## config.mk

```make
export PLATFORM = ihp-sg13g2
export DESIGN_NAME = combo_lock_param
export DESIGN_NICKNAME = d
export VERILOG_FILES = /design/src/rtl/combo_lock_pkg.sv /design/src/rtl/combo_lockout_timer.sv /design/src/rtl/combo_lock_param.sv
export SDC_FILE = /design/constraint.sdc
export NUM_CORES = 1
export LEC_CHECK = 0
export ABC_AREA = 1
export BUFFER_PORTS_ARGS = -buffer_cell sg13g2_buf_2
export CAP_MARGIN = 15
export CELL_PAD_IN_SITES_DETAIL_PLACEMENT = 0
export CELL_PAD_IN_SITES_GLOBAL_PLACEMENT = 1
export CORE_UTILIZATION = 45
export CTS_CLUSTER_DIAMETER = 80
export DETAILED_ROUTE_END_ITERATION = 16
export GPL_ROUTABILITY_DRIVEN = 0
export GPL_TIMING_DRIVEN = 0
export HOLD_SLACK_MARGIN = 0.12
export PLACE_DENSITY_LB_ADDON = 0.25
export SLEW_MARGIN = 10
export SYNTH_ARGS = -nofsm -noshare
export SYNTH_HDL_FRONTEND = slang
export SYNTH_SLANG_ARGS = --single-unit
```

## constraint.sdc

```tcl
create_clock -name CLK -period 1.87 [get_ports CLK]
set_input_delay 0 -clock CLK [delete_from_list [all_inputs] [get_ports CLK]]
set_output_delay 0 -clock CLK [all_outputs]
set_load 0.05 [all_outputs]
```

## src/rtl/combo_lock_pkg.sv

```systemverilog
// Shared types and width helpers for the parametrised combination lock.
//   lock_state_e : top-level lock FSM states
//   idx_width    : width of the digit index / progress counter
//   fail_width   : width of the consecutive-failure counter
//   timer_width  : width of the lockout cycle counter
package combo_lock_pkg;

  typedef enum logic [1:0] {
    ENTRY    = 2'd0,
    UNLOCKED = 2'd1,
    PROGRAM  = 2'd2,
    LOCKOUT  = 2'd3
  } lock_state_e;

  // Counters are never narrower than one bit, even for degenerate parameters.
  function automatic int unsigned clog2_min1(input int unsigned n);
    return (n <= 1) ? 1 : $clog2(n);
  endfunction

  function automatic int unsigned idx_width(input int unsigned seq_len);
    return clog2_min1(seq_len + 1);
  endfunction

  function automatic int unsigned fail_width(input int unsigned max_tries);
    return clog2_min1(max_tries + 1);
  endfunction

  function automatic int unsigned timer_width(input int unsigned lockout_cyc);
    return clog2_min1(lockout_cyc);
  endfunction

endpackage

```

## src/rtl/combo_lockout_timer.sv

```systemverilog
// Fixed-length busy window, started by a one-cycle pulse.
//   CLK   : clock, rising edge
//   RST   : synchronous reset, active-low
//   start : begin a window (ignored while busy)
//   busy  : registered, high for exactly LOCKOUT_CYC cycles after start
//   done  : high during the final busy cycle (terminal count)
module combo_lockout_timer
  import combo_lock_pkg::*;
#(
  parameter int unsigned LOCKOUT_CYC = 16
) (
  input  logic CLK,
  input  logic RST,
  input  logic start,
  output logic busy,
  output logic done
);

  localparam int unsigned TMR_W = timer_width(LOCKOUT_CYC);
  localparam logic [TMR_W-1:0] LAST = TMR_W'(LOCKOUT_CYC - 1);

  logic [TMR_W-1:0] cnt_q;

  // Terminal count is flagged in the last busy cycle so the owner can leave
  // its waiting state on the same edge that busy falls.
  assign done = busy && (cnt_q == LAST);

  always_ff @(posedge CLK) begin
    if (!RST) begin
      busy  <= 1'b0;
      cnt_q <= '0;
    end else if (busy) begin
      if (cnt_q == LAST) begin
        busy  <= 1'b0;
        cnt_q <= '0;
      end else begin
        cnt_q <= cnt_q + TMR_W'(1);
      end
    end else if (start) begin
      busy  <= 1'b1;
      cnt_q <= '0;
    end
  end

endmodule

```

## src/rtl/combo_lock_param.sv

```systemverilog
// Parametrised multi-digit combination lock with run-time reprogramming.
//   CLK, RST    : clock (rising edge) and synchronous active-low reset
//   code_in     : entered digit, sampled while code_valid is high
//   code_valid  : one-cycle digit strobe
//   lock_cmd    : relock request (UNLOCKED only, beats prog_en)
//   prog_en     : enter/hold programming mode (entered from UNLOCKED only)
//   unlocked    : high in UNLOCKED and PROGRAM
//   alarm       : high for the LOCKOUT_CYC cycles of lockout
//   prog_active : high in PROGRAM
//   fail_pulse  : one-cycle pulse per rejected sequence
//   progress    : digits accepted so far in the current entry/program sequence
module combo_lock_param
  import combo_lock_pkg::*;
#(
  parameter int unsigned CODE_W      = 4,
  parameter int unsigned SEQ_LEN     = 4,
  parameter int unsigned MAX_TRIES   = 3,
  parameter int unsigned LOCKOUT_CYC = 16,
  parameter logic [SEQ_LEN*CODE_W-1:0] DEFAULT_CODE = 16'h1234
) (
  input  logic                         CLK,
  input  logic                         RST,
  input  logic [CODE_W-1:0]            code_in,
  input  logic                         code_valid,
  input  logic                         lock_cmd,
  input  logic                         prog_en,
  output logic                         unlocked,
  output logic                         alarm,
  output logic                         prog_active,
  output logic                         fail_pulse,
  output logic [$clog2(SEQ_LEN+1)-1:0] progress
);

  localparam int unsigned CODE_BITS = SEQ_LEN * CODE_W;
  localparam int unsigned IDX_W     = idx_width(SEQ_LEN);
  localparam int unsigned FAIL_W    = fail_width(MAX_TRIES);

  lock_state_e           state_q;
  logic [CODE_BITS-1:0]  stored_q;
  logic [CODE_BITS-1:0]  shadow_q;
  logic [IDX_W-1:0]      idx_q;
  logic                  mismatch_q;
  logic [FAIL_W-1:0]     fail_cnt_q;
  logic                  unlocked_q;
  logic                  prog_active_q;
  logic                  fail_pulse_q;

  logic [CODE_W-1:0]     exp_digit;
  logic [CODE_BITS-1:0]  shadow_wr;
  logic [FAIL_W-1:0]     fail_cnt_inc;
  logic                  is_last;
  logic                  miss_now;
  logic                  lockout_start;
  logic                  tmr_busy;
  logic                  tmr_done;

  // Stored digit at idx, and the shadow with code_in merged at idx
  // (digit 0 lives in the MSBs).
  always_comb begin
    exp_digit = '0;
    shadow_wr = shadow_q;
    for (int i = 0; i < SEQ_LEN; i++) begin
      if (idx_q == IDX_W'(i)) begin
        exp_digit = stored_q[(SEQ_LEN-1-i)*CODE_W +: CODE_W];
        shadow_wr[(SEQ_LEN-1-i)*CODE_W +: CODE_W] = code_in;
      end
    end
  end

  assign is_last      = (idx_q == IDX_W'(SEQ_LEN - 1));
  // Sticky mismatch including the digit being sampled now; never reveals
  // which digit was wrong.
  assign miss_now     = mismatch_q | (code_in != exp_digit);
  assign fail_cnt_inc = (fail_cnt_q == FAIL_W'(MAX_TRIES)) ? fail_cnt_q
                                                           : fail_cnt_q + FAIL_W'(1);
  assign lockout_start = (state_q == ENTRY) && code_valid && is_last && miss_now &&
                         (fail_cnt_inc == FAIL_W'(MAX_TRIES));

  // Alarm is the timer's busy flop: high exactly while the lockout runs.
  combo_lockout_timer #(
    .LOCKOUT_CYC(LOCKOUT_CYC)
  ) u_timer (
    .CLK  (CLK),
    .RST  (RST),
    .start(lockout_start),
    .busy (tmr_busy),
    .done (tmr_done)
  );

  // Lock FSM with registered status outputs.
  always_ff @(posedge CLK) begin
    if (!RST) begin
      state_q       <= ENTRY;
      stored_q      <= DEFAULT_CODE;
      shadow_q      <= '0;
      idx_q         <= '0;
      mismatch_q    <= 1'b0;
      fail_cnt_q    <= '0;
      unlocked_q    <= 1'b0;
      prog_active_q <= 1'b0;
      fail_pulse_q  <= 1'b0;
    end else begin
      fail_pulse_q <= 1'b0;
      case (state_q)
        ENTRY: begin
          if (code_valid) begin
            if (is_last) begin
              idx_q      <= '0;
              mismatch_q <= 1'b0;
              if (!miss_now) begin
                state_q    <= UNLOCKED;
                unlocked_q <= 1'b1;
                fail_cnt_q <= '0;
              end else begin
                fail_pulse_q <= 1'b1;
                fail_cnt_q   <= fail_cnt_inc;
                if (lockout_start) begin
                  state_q <= LOCKOUT;
                end
              end
            end else begin
              idx_q      <= idx_q + IDX_W'(1);
              mismatch_q <= miss_now;
            end
          end
        end

        UNLOCKED: begin
          if (lock_cmd) begin
            state_q    <= ENTRY;
            unlocked_q <= 1'b0;
            idx_q      <= '0;
          end else if (prog_en) begin
            state_q       <= PROGRAM;
            prog_active_q <= 1'b1;
            shadow_q      <= '0;
            idx_q         <= '0;
          end
        end

        PROGRAM: begin
          if (!prog_en) begin
            // Abort: shadow is discarded, stored code untouched.
            state_q       <= UNLOCKED;
            prog_active_q <= 1'b0;
            shadow_q      <= '0;
            idx_q         <= '0;
          end else if (code_valid) begin
            if (is_last) begin
              // Atomic commit on the exit edge, including the final digit.
              stored_q      <= shadow_wr;
              shadow_q      <= '0;
              idx_q         <= '0;
              state_q       <= ENTRY;
              unlocked_q    <= 1'b0;
              prog_active_q <= 1'b0;
            end else begin
              shadow_q <= shadow_wr;
              idx_q    <= idx_q + IDX_W'(1);
            end
          end
        end

        LOCKOUT: begin
          if (tmr_done) begin
            state_q    <= ENTRY;
            fail_cnt_q <= '0;
          end
        end

        default: state_q <= ENTRY;
      endcase
    end
  end

  assign unlocked    = unlocked_q;
  assign alarm       = tmr_busy;
  assign prog_active = prog_active_q;
  assign fail_pulse  = fail_pulse_q;
  // idx is cleared on every exit from ENTRY/PROGRAM, so it reads 0 elsewhere.
  assign progress    = idx_q;

endmodule

```

==> flow_summary.toml, run 1 <==
[clock_tree]
cts_sinks = 48
cts_inserted_buffers = 9
path_clk_slew_ns = 0.05
clock_latency_ns = 0.23
cts_tree = "done"
cts_max_level = 3
cts-root-buf = "buf_4"
clock_tree.buffer_depth = 2

[detailed_routing]
routed_wl_mm = 8.90
ant_nets = 0
vias = 2342
firstDrtPassIters = 4
drc = 0
wire_per_inst_um = 20.8
via_per_inst = 5.48
drtIter0Drc = 108

[worst_setup_path]
r2r-end = "unlocked"
critPathMaxFanout = 8
endpoint = "unlocked"
cp-end-kind = "flop"
worstSetupPathType = "reg -> reg"
ff2ff_setup_slack_ns = 0.17
cp_data_required_time_ns = 1.99
startpoint_type = "flop"
crit_arrival_ns = 1.82
critical_path.max_stage_delay_ns = 0.23
ff2ff_path_depth = 14
startpoint = "progress[0]"
r2r-start = "progress[0]"
path_cells = "buf_2 -> buf_1 -> nand2_2 -> buf_1 -> nor2_1 -> nor2_1 -> nand2_1 -> xnor2_1 -> nor2b_2 -> nand2_2 -> nand2_2 -> nand3_1 -> nand2b_1 -> nor2b_2"
crit_slowest_cell = "dfrbpq_1"
cp_common_cell = "nand2_2"

[floorplanning]
core_um2 = 10000
io_pins = 16
die_h_um = 138
dieWidth_um = 138
floorplan.initialDensity = 0.472
dieArea_um2 = 19000
well_tap_count = 0
num_rows = 26

[yosys]
syn_inst = 339
syn_area_um2 = 4750
syn_area_per_cell_um2 = 14.0
synthMuxAreaShare = 0
seq_area_frac_synth = 0.495
synth_xor_area_frac = 0.00612
ys_ff_latch = 48
synth_ff_type = "dfrbpq_1"
synth_warnings = 1
synth_cell_type_count = 26
yosys.area_share.simple = 0.251
synth_comb_area_leader = "simple AND/OR/NAND/NOR gates"
synth_compound_area_frac = 0.173

[final_layout]
final_cell_mix = "dfrbpq_1 (48), tiehi (48), a21oi_1 (46)"
final_layout_size_suffix_gt1_frac = 0.105
layout.nets = 438
diodes = 0
area_growth_pct = 15.8

[run_status]
status = "completed"

[timing]
drv_fanout = 0
fmax_mhz = 588
tns_ns = 0
period_share = 0.909
tightestPinTransition_ns = 0.264
setup_viol = 0
rsz0062_at_grt = "no"
fin_crit_ns = 1.70
slew_headroom = 0.895
finalMaxSlewViolations = 0
hold_slack_ns = 0.140
fin_worst_skew_ns = 0.00740
hold_viol_final = 0

[global_routing]
track_usage = 0.0670
grt_max_degree = 9
globalRoute.totalOverflow = 0
grt_pass1_vias = 2367
antenna_found_initial = 0
grt_pass1_wl_mm = 14.3

[min_path]
worstHoldPathType = "in -> reg"

[run]
cap_violations = 0

[place]
port_buffers = 15
hpwl_mm = 7.05

[power]
total_power_uw = 1910
power.leakage_uw = 0.298
peakVddDrop_uv = 2480
powerDensity_nw_per_um2 = 348
[sequential cells by signal (all words and copies together) (netlist names)]
| signal | count |
|---|---|
| fail_cnt_q | 2 |
| fail_pulse | 1 |
| mismatch_q | 1 |
| prog_active | 1 |
| progress | 3 |
| shadow_q | 16 |
| state_q | 2 |
| stored_q | 16 |
| u_timer.busy | 1 |
| u_timer.cnt_q | 4 |
| unlocked | 1 |
[through the flow]
stage,util,worst slack [ns],instances,cell area (um^2)
2_1_floorplan,-,0.438,386,5090
3_3_place_gp,0.520,0.351,401,5220
3_5_place_dp,0.531,0.136,416,5330
4_1_cts,0.547,0.119,427,5500
5_1_grt,0.547,0.0306,427,5500
6_report,0.547,0.171,427,5500
[power breakdown]
part	switching, uW	internal [uW]
Combinational	90.4	40.2
Sequential	4.04	1380
Clock	222	177
[cell usage after synthesis, drive strengths merged (3+ instances only)]
library cell	instances	area [um^2]
nand3	14	127
a21oi	46	417
dfrbpq	48	2350
nor2	44	330
a22oi	3	32.5
nor3	24	225
nand2	43	334
nand2b	4	41.7
inv	46	252
nor2b	9	96.2
o21ai	38	345
buf	12	94.3
[layer usage]
layer	wire [um]	vias up	track usage
Metal2	4530	1036	0.161
Metal1	-	1283	-
Metal5	0	-	0
Metal4	102	0	0
Metal3	4260	23	0.113
[final cells by class]
cell class                 count  area, um^2
clock buffer                   9         131
timing repair buffer          32         278
buffer                        12        94.3
multi-input combinational    232        2040
inverter                      46         254
sequential                    48        2350
tie                           48         348
fill                         607        4550
[timing repair]
item | CTS | global route
hold buffers | 2 | 0
endpoints found under the hold margin | 9 | 0
gates resized for setup | 0 | 1
setup endpoints to repair | 0 | 2
setup buffers | 0 | 0
[worst min-delay path by stage]
stage,startpoint,endpoint,slack (ns),depth (start not counted)
after floorplan,code_valid,progress[0],0.13,2
after global routing,code_in[3],stored_q[3],0.15,5
after detailed placement,RST,shadow_q[8],0.23,3
after global placement,code_valid,progress[0],0.23,3
after CTS,lock_cmd,state_q[1],0.12,6
final,code_in[1],stored_q[1],0.14,5
[worst max-delay path, delay by kind of cell, from the launching register on]
family	cells	cell delay [ns]
and+or+nand+nor	10	0.81
buffers and inverters	3	0.47
DFF	1	0.23
xor gates and xnor gates	1	0.09
[kinds of logic after synthesis]
| family | after synthesis |
|---|---|
| simple gates | 141 |
| compound gates | 89 |
| buf+inv | 58 |
| flops | 48 |
| xor+xnor | 2 |
| other cells | 1 |
No activity file was read; power rests on OpenSTA's default activity.
==> run 2: changes to the inputs <==
- ABC_AREA: 1 -> unset
==> run 2 against run 1 <==
Against the previous run: clock skew fell by 0.0022 ns; sequential share of layout area fell by 2.6 points; core utilization rose by 0.27 points; largest power group unchanged.
==> flow_summary.toml, run 2 <==
[timing]
tightestPinTransition_ns = 0.336
period_share = 0.916
rsz0062_at_grt = "no"
hold_slack_ns = 0.313
hold_viol_final = 0
setup_slack_ns = 0.157
setup_viol = 0
drv_fanout = 0
fin_crit_ns = 1.71
fin_worst_skew_ns = 0.00517
tns_ns = 0
finalMaxSlewViolations = 0
slew_headroom = 0.866
fmax_mhz = 584

[power]
p_seq_frac = 0.692
swShare = 0.169
peakVddDrop_uv = 8800
pwr-share-clk = 0.217
combinationalPowerShare = 0.091
power.internal_uw = 1520
power_switching_uw = 308
powerDensity_nw_per_um2 = 340
power.leakage_uw = 0.293

[final_layout]
reg_top3 = "stored_q (16), shadow_q (12), u_timer.cnt_q (4)"
largest_reg_flops = 16
regMostFlops = "stored_q"
area_growth_pct = 19.2
final_cell_mix = "dfrbpq_1 (44), tiehi (44), nand2_1 (36)"
final_layout_size_suffix_gt1_frac = 0.0789
multi_input_area_um2 = 2100
area.sequential_um2 = 2160
stdcell_count = 380
diodes = 0
layout.nets = 387
nFillCells = 573
utilization = 0.550

[detailed_routing]
wire_per_inst_um = 23.7
firstDrtPassIters = 4
dr_wl_metal4_um = 384
vias = 2263
ant_nets = 0
metal3_wirelength_mm = 3.62
drtIter0Drc = 137
drc = 0
via_per_inst = 5.96
routed_wl_mm = 9.01
wl_metal2_mm = 5.01

[worst_setup_path]
cp_data_required_time_ns = 1.97
ff2ff_path_depth = 10
cp-end-kind = "flop"
r2r-end = "u_timer.busy"
ff2ff_setup_slack_ns = 0.16
r2r-start = "progress[1]"
critPathMaxFanout = 8
startpoint_type = "flop"
crit_arrival_ns = 1.81
worstSetupPathType = "reg -> reg"

[clock_tree]
path_clk_slew_ns = 0.05
cts_inserted_buffers = 9
cts_max_level = 3
clock_latency_ns = 0.23
cts_tree = "done"
clock_tree.buffer_depth = 2
cts_sinks = 44
cts-root-buf = "buf_4"

[global_routing]
track_usage = 0.0744
globalRoute.totalOverflow = 0
grt_max_degree = 9
grt_pass1_wl_mm = 14.6
antenna_found_initial = 0
grt_pass1_vias = 2297

[yosys]
synth_cell_type_count = 31
syn_area_um2 = 4500
synth_comb_area_leader = "simple AND/OR/NAND/NOR gates"
yosys.area.top_type = "dfrbpq_1"
yosys.area_share.simple = 0.229
synth_area_leaders = "dfrbpq_1 (48%), o21ai_1 (6.6%), nand2_1 (5.8%)"
ys_ff_latch = 44
yosysTopAreaCellShare = 0.479
synth_xor_area_frac = 0.0161
synthMuxAreaShare = 0.0621
syn_inst = 285
synth_compound_area_frac = 0.160
synthTopCellsByCount = "dfrbpq_1 (44), nand2_1 (36), o21ai_1 (33), nor2_1 (27), a21oi_1 (21)"
synth_ff_type = "dfrbpq_1"
syn_area_per_cell_um2 = 15.8
seq_area_frac_synth = 0.479
synth.most_common_cell = "dfrbpq_1"
synth_warnings = 1

[place]
pre_cts_slack_ns = 0.0427
hpwl_mm = 7.08
port_buffers = 11
placed_cells = 355

[run]
cap_violations = 0

[floorplanning]
floorplan.initialDensity = 0.461
core_um2 = 9770
well_tap_count = 0
die_h_um = 135
num_rows = 26
dieWidth_um = 135
io_pins = 16
dieArea_um2 = 18200

[min_path]
hold_depth = 2
worstHoldPathType = "reg -> reg"
hold_start = "stored_q[0]"
min_to = "stored_q[0]"

[run_status]
status = "completed"
## run 2: cell count changes in the layout (fill, tap and decap cells not counted), moves of 7 or more
cell	before	now
mux2_1	0	7
a21oi_1	46	21
a22oi_1	3	16
nor2_1	41	27
dlygate4sd3_1	2	10
buf_1	23	30
inv_1	44	15
nor3_1	23	9
## run 2: power groups by stage
stage	registers [uW]	clock network, uW	logic [uW]
final	1260	396	166
after detailed placement	1280	0	150
after CTS	1260	413	163
after global placement	1280	0	140
after floorplan	1290	0	103
after global routing	1260	455	184
## run 2: worst max-delay path by stage
stage                startpoint               end  cells past startpoint
CTS                 progress[0]       stored_q[7]                     10
finish              progress[1]      u_timer.busy                     10
global route        progress[1]      u_timer.busy                     10
global placement    progress[0]  u_timer.cnt_q[1]                      8
detailed placement  progress[0]       stored_q[7]                     10
floorplan           progress[0]  u_timer.cnt_q[1]                      8
## run 2: timing repair
item	in CTS	in global routing
endpoints found under the setup margin	0	21
hold buffers	10	0
setup buffers	0	2
resized for setup	0	4
hold endpoints to repair	17	0
## run 2: area by class of cell
type                       count  area share
buffer                        20      0.0331
multi-input combinational    209       0.392
tie                           44      0.0595
clock buffer                   9      0.0243
inverter                      11      0.0112
clock inverter                 4     0.00406
timing repair buffer          39      0.0747
sequential                    44       0.401
## run 2: routing by layer
layer,global-route usage,vias to the layer above,part of all wire
Metal1,-,1176,-
Metal2,0.206,1029,0.56
Metal3,0.102,58,0.40
Metal4,0.00208,0,0.043
Metal5,0,-,0
## run 2: worst max-delay path, cell delays in order (launching register included)
cell and delay, ns:
dfrbpq_1 0.19, buf_4 0.10, buf_2 0.15, mux4_1 0.27
nor2_1 0.09, a21oi_1 0.09, a221oi_1 0.17, buf_4 0.14
buf_1 0.18, nand2b_1 0.13, a221oi_1 0.07
## run 2: kinds of logic (layout without fill, tap and decap cells)
| logic type | count (synthesis) | after routing |
|---|---|---|
| other | 1 | 44 |
| xor gates and xnor gates | 5 | 5 |
| and+or+nand+nor | 119 | 119 |
| AOI/OAI and AO/OA | 74 | 74 |
| muxes | 11 | 11 |
| buffers and inverters | 31 | 83 |
| DFF | 44 | 44 |
## run 2: per-stage QoR
stage                     power, uW  area, um^2
after floorplan                1390        4820
after global placement         1420        4920
after detailed placement       1430        5030
after CTS                      1840        5350
after global routing           1900        5370
final                          1830        5370
==> run 3: changes to the inputs <==
- SYNTH_HIERARCHICAL: unset -> 1
==> run 3 against run 2 <==
Against the previous run: core utilization up 0.42 points; synthesized cell count is 0.70% lower; total power shrank 1.1%; sequential share of layout area shrank 0.99 points; global-route usage decreased by 0.68 points; combinational power fell by 16%; area after synthesis up 3.3%; sequential power about the same; largest cell class is now multi-input gates.
==> flow_summary.toml, run 3 <==
[run_status]
status = "completed"

[place]
port_buffers = 12
placed_cells = 352
hpwl_mm = 6.61
pre_cts_slack_ns = -0.130

[global_routing]
grt_max_degree = 9
grt_pass1_vias = 2286
track_usage = 0.0676
antenna_found_initial = 0
grt_pass1_wl_mm = 13.8
globalRoute.totalOverflow = 0

[worst_setup_path]
critical_path.max_stage_delay_ns = 0.27
startpoint_type = "flop"
path_cells = "buf_8 -> buf_2 -> mux4_1 -> and3_2 -> a221oi_1 -> a21oi_2 -> nor3_2 -> nor2_2 -> o21ai_1 -> a21oi_1"
crit_slowest_cell = "mux4_1"
worstSetupPathType = "reg -> reg"
cp-end-kind = "flop"
critPathMaxFanout = 8
crit_arrival_ns = 1.81
ff2ff_setup_slack_ns = 0.18
cp_data_required_time_ns = 1.98

[timing]
finalMaxSlewViolations = 0
fin_worst_skew_ns = 0.00508
tns_ns = 0
tightestPinTransition_ns = 0.371
fmax_mhz = 590
setup_slack_ns = 0.176
drv_fanout = 0
period_share = 0.906
slew_headroom = 0.852
rsz0062_at_grt = "no"
setup_viol = 0
fin_crit_ns = 1.69
hold_viol_final = 0

[yosys]
syn_area_per_cell_um2 = 16.4
ys_ff_latch = 44
syn_area_um2 = 4650
syn_inst = 283
yosys.area.top_type = "dfrbpq_1"
synth.most_common_cell = "dfrbpq_1"
synth_cell_type_count = 34
synthTopCellsByCount = "dfrbpq_1 (44), nor2_1 (39), nand2_1 (27), a22oi_1 (16), nor3_1 (15)"
yosysTopAreaCellShare = 0.463
synth_area_leaders = "dfrbpq_1 (46%), nor2_1 (6.1%), mux2_1 (4.3%)"
synth_ff_type = "dfrbpq_1"
seq_area_frac_synth = 0.463
synth_warnings = 4

[clock_tree]
cts_tree = "done"
cts_sinks = 44
clock_tree.buffer_depth = 2
cts-root-buf = "buf_4"
cts_max_level = 3
cts_inserted_buffers = 9
path_clk_slew_ns = 0.05
clock_latency_ns = 0.23

[power]
powerDensity_nw_per_um2 = 328
power.leakage_uw = 0.301
peakVddDrop_uv = 4910
total_power_uw = 1810

[detailed_routing]
routed_wl_mm = 8.65
ant_nets = 0
firstDrtPassIters = 4
drc = 0
vias = 2194
via_per_inst = 5.80
wire_per_inst_um = 22.9
drtIter0Drc = 104

[floorplanning]
dieArea_um2 = 18700
dieWidth_um = 137
core_um2 = 9950
well_tap_count = 0
die_h_um = 137
io_pins = 16
num_rows = 26
floorplan.initialDensity = 0.468

[final_layout]
diodes = 0
final_cell_mix = "tiehi (44), dfrbpq_1 (42), nor2_1 (38)"
reg_top3 = "stored_q (16), shadow_q (12), u_timer/cnt_q (4)"
stdcell_count = 378
layout_commonest_cell = "tiehi"
regMostFlops = "stored_q"
layout.nets = 385
utilization = 0.554
area_growth_pct = 18.5
final_layout_size_suffix_gt1_frac = 0.140
largest_reg_flops = 16

[run]
cap_violations = 0

[min_path]
worstHoldPathType = "reg -> reg"
run 3: changes by cell type in the layout (fill, tap and decap cells not counted), moves of 5 or more:
cell	previous run	this run
buf_8	1	6
o21ai_1	33	14
nand2_1	36	27
nor2_1	27	38
nand3_1	8	14
a21oi_1	21	13
a21o_1	1	8
nor3_1	9	14
run 3: final cells by class:
class | instances | area, um^2
fillers | 568 | 4440
multi-input cells | 208 | 2180
clock buffers | 9 | 131
inverters | 10 | 54.4
repair buffers | 40 | 388
clock inverters | 4 | 21.8
tie cells | 44 | 319
flip-flops and latches | 44 | 2160
plain buffers | 19 | 256
run 3: repair_timing:
action / CTS / global route
gates resized for setup: 3 / 3
setup buffers: 0 / 5
gates cloned: 0 / 0
endpoints found under the hold margin: 23 / 0
pin swaps: 0 / 1
setup endpoints to repair: 5 / 3
hold buffers: 8 / 0
run 3: worst paths after layout:
path	cells after the start	to	startpoint
worst max-delay path	10	u_timer/cnt_q[1]	progress[0]
worst min-delay path	1	u_timer/cnt_q[3]	u_timer/cnt_q[3]
worst max register to register	10	u_timer/cnt_q[1]	progress[0]
worst min register to register	1	u_timer/cnt_q[3]	u_timer/cnt_q[3]
run 3: per-stage QoR:
stage,hold slack (ns),cell area [um^2]
floorplan,0.0871,4960
global placement,0.193,5070
detailed placement,0.181,5180
CTS,0.295,5470
global route,0.326,5510
finish,0.289,5510
run 3: routing by layer:
layer   GRT usage  vias to the layer above  routed length [um]
Metal5          0                        -                  38
Metal4          0                        3                 268
Metal3      0.111                       39                3930
Metal2      0.165                      975                4410
Metal1          -                     1177                   -
run 3: critical path, delay by kind of cell, from the launching register on:
family,cells,cell delay [ns]
flip-flops,1,0.23
buffers and inverters,2,0.23
multiplexers,1,0.27
AO/OA/AOI/OAI,4,0.52
AND/OR/NAND/NOR,3,0.32
run 3: logic make-up (layout without fill, tap and decap cells):
kind of cell | count (synthesis) | in the layout | share of synthesized area
compound gates | 59 | 59 | 0.137
xor+xnor | 2 | 2 | 0.00624
buf+inv | 29 | 82 | 0.0667
flops | 44 | 44 | 0.463
mux | 15 | 15 | 0.0756
other cells | 2 | 44 | 0.00312
simple gates | 132 | 132 | 0.248
run 3: power breakdown:
group	internal [uW]	switching, uW	total, uW
Clock	183	219	402
Combinational	63.1	76.6	140
Sequential	1260	4.81	1260
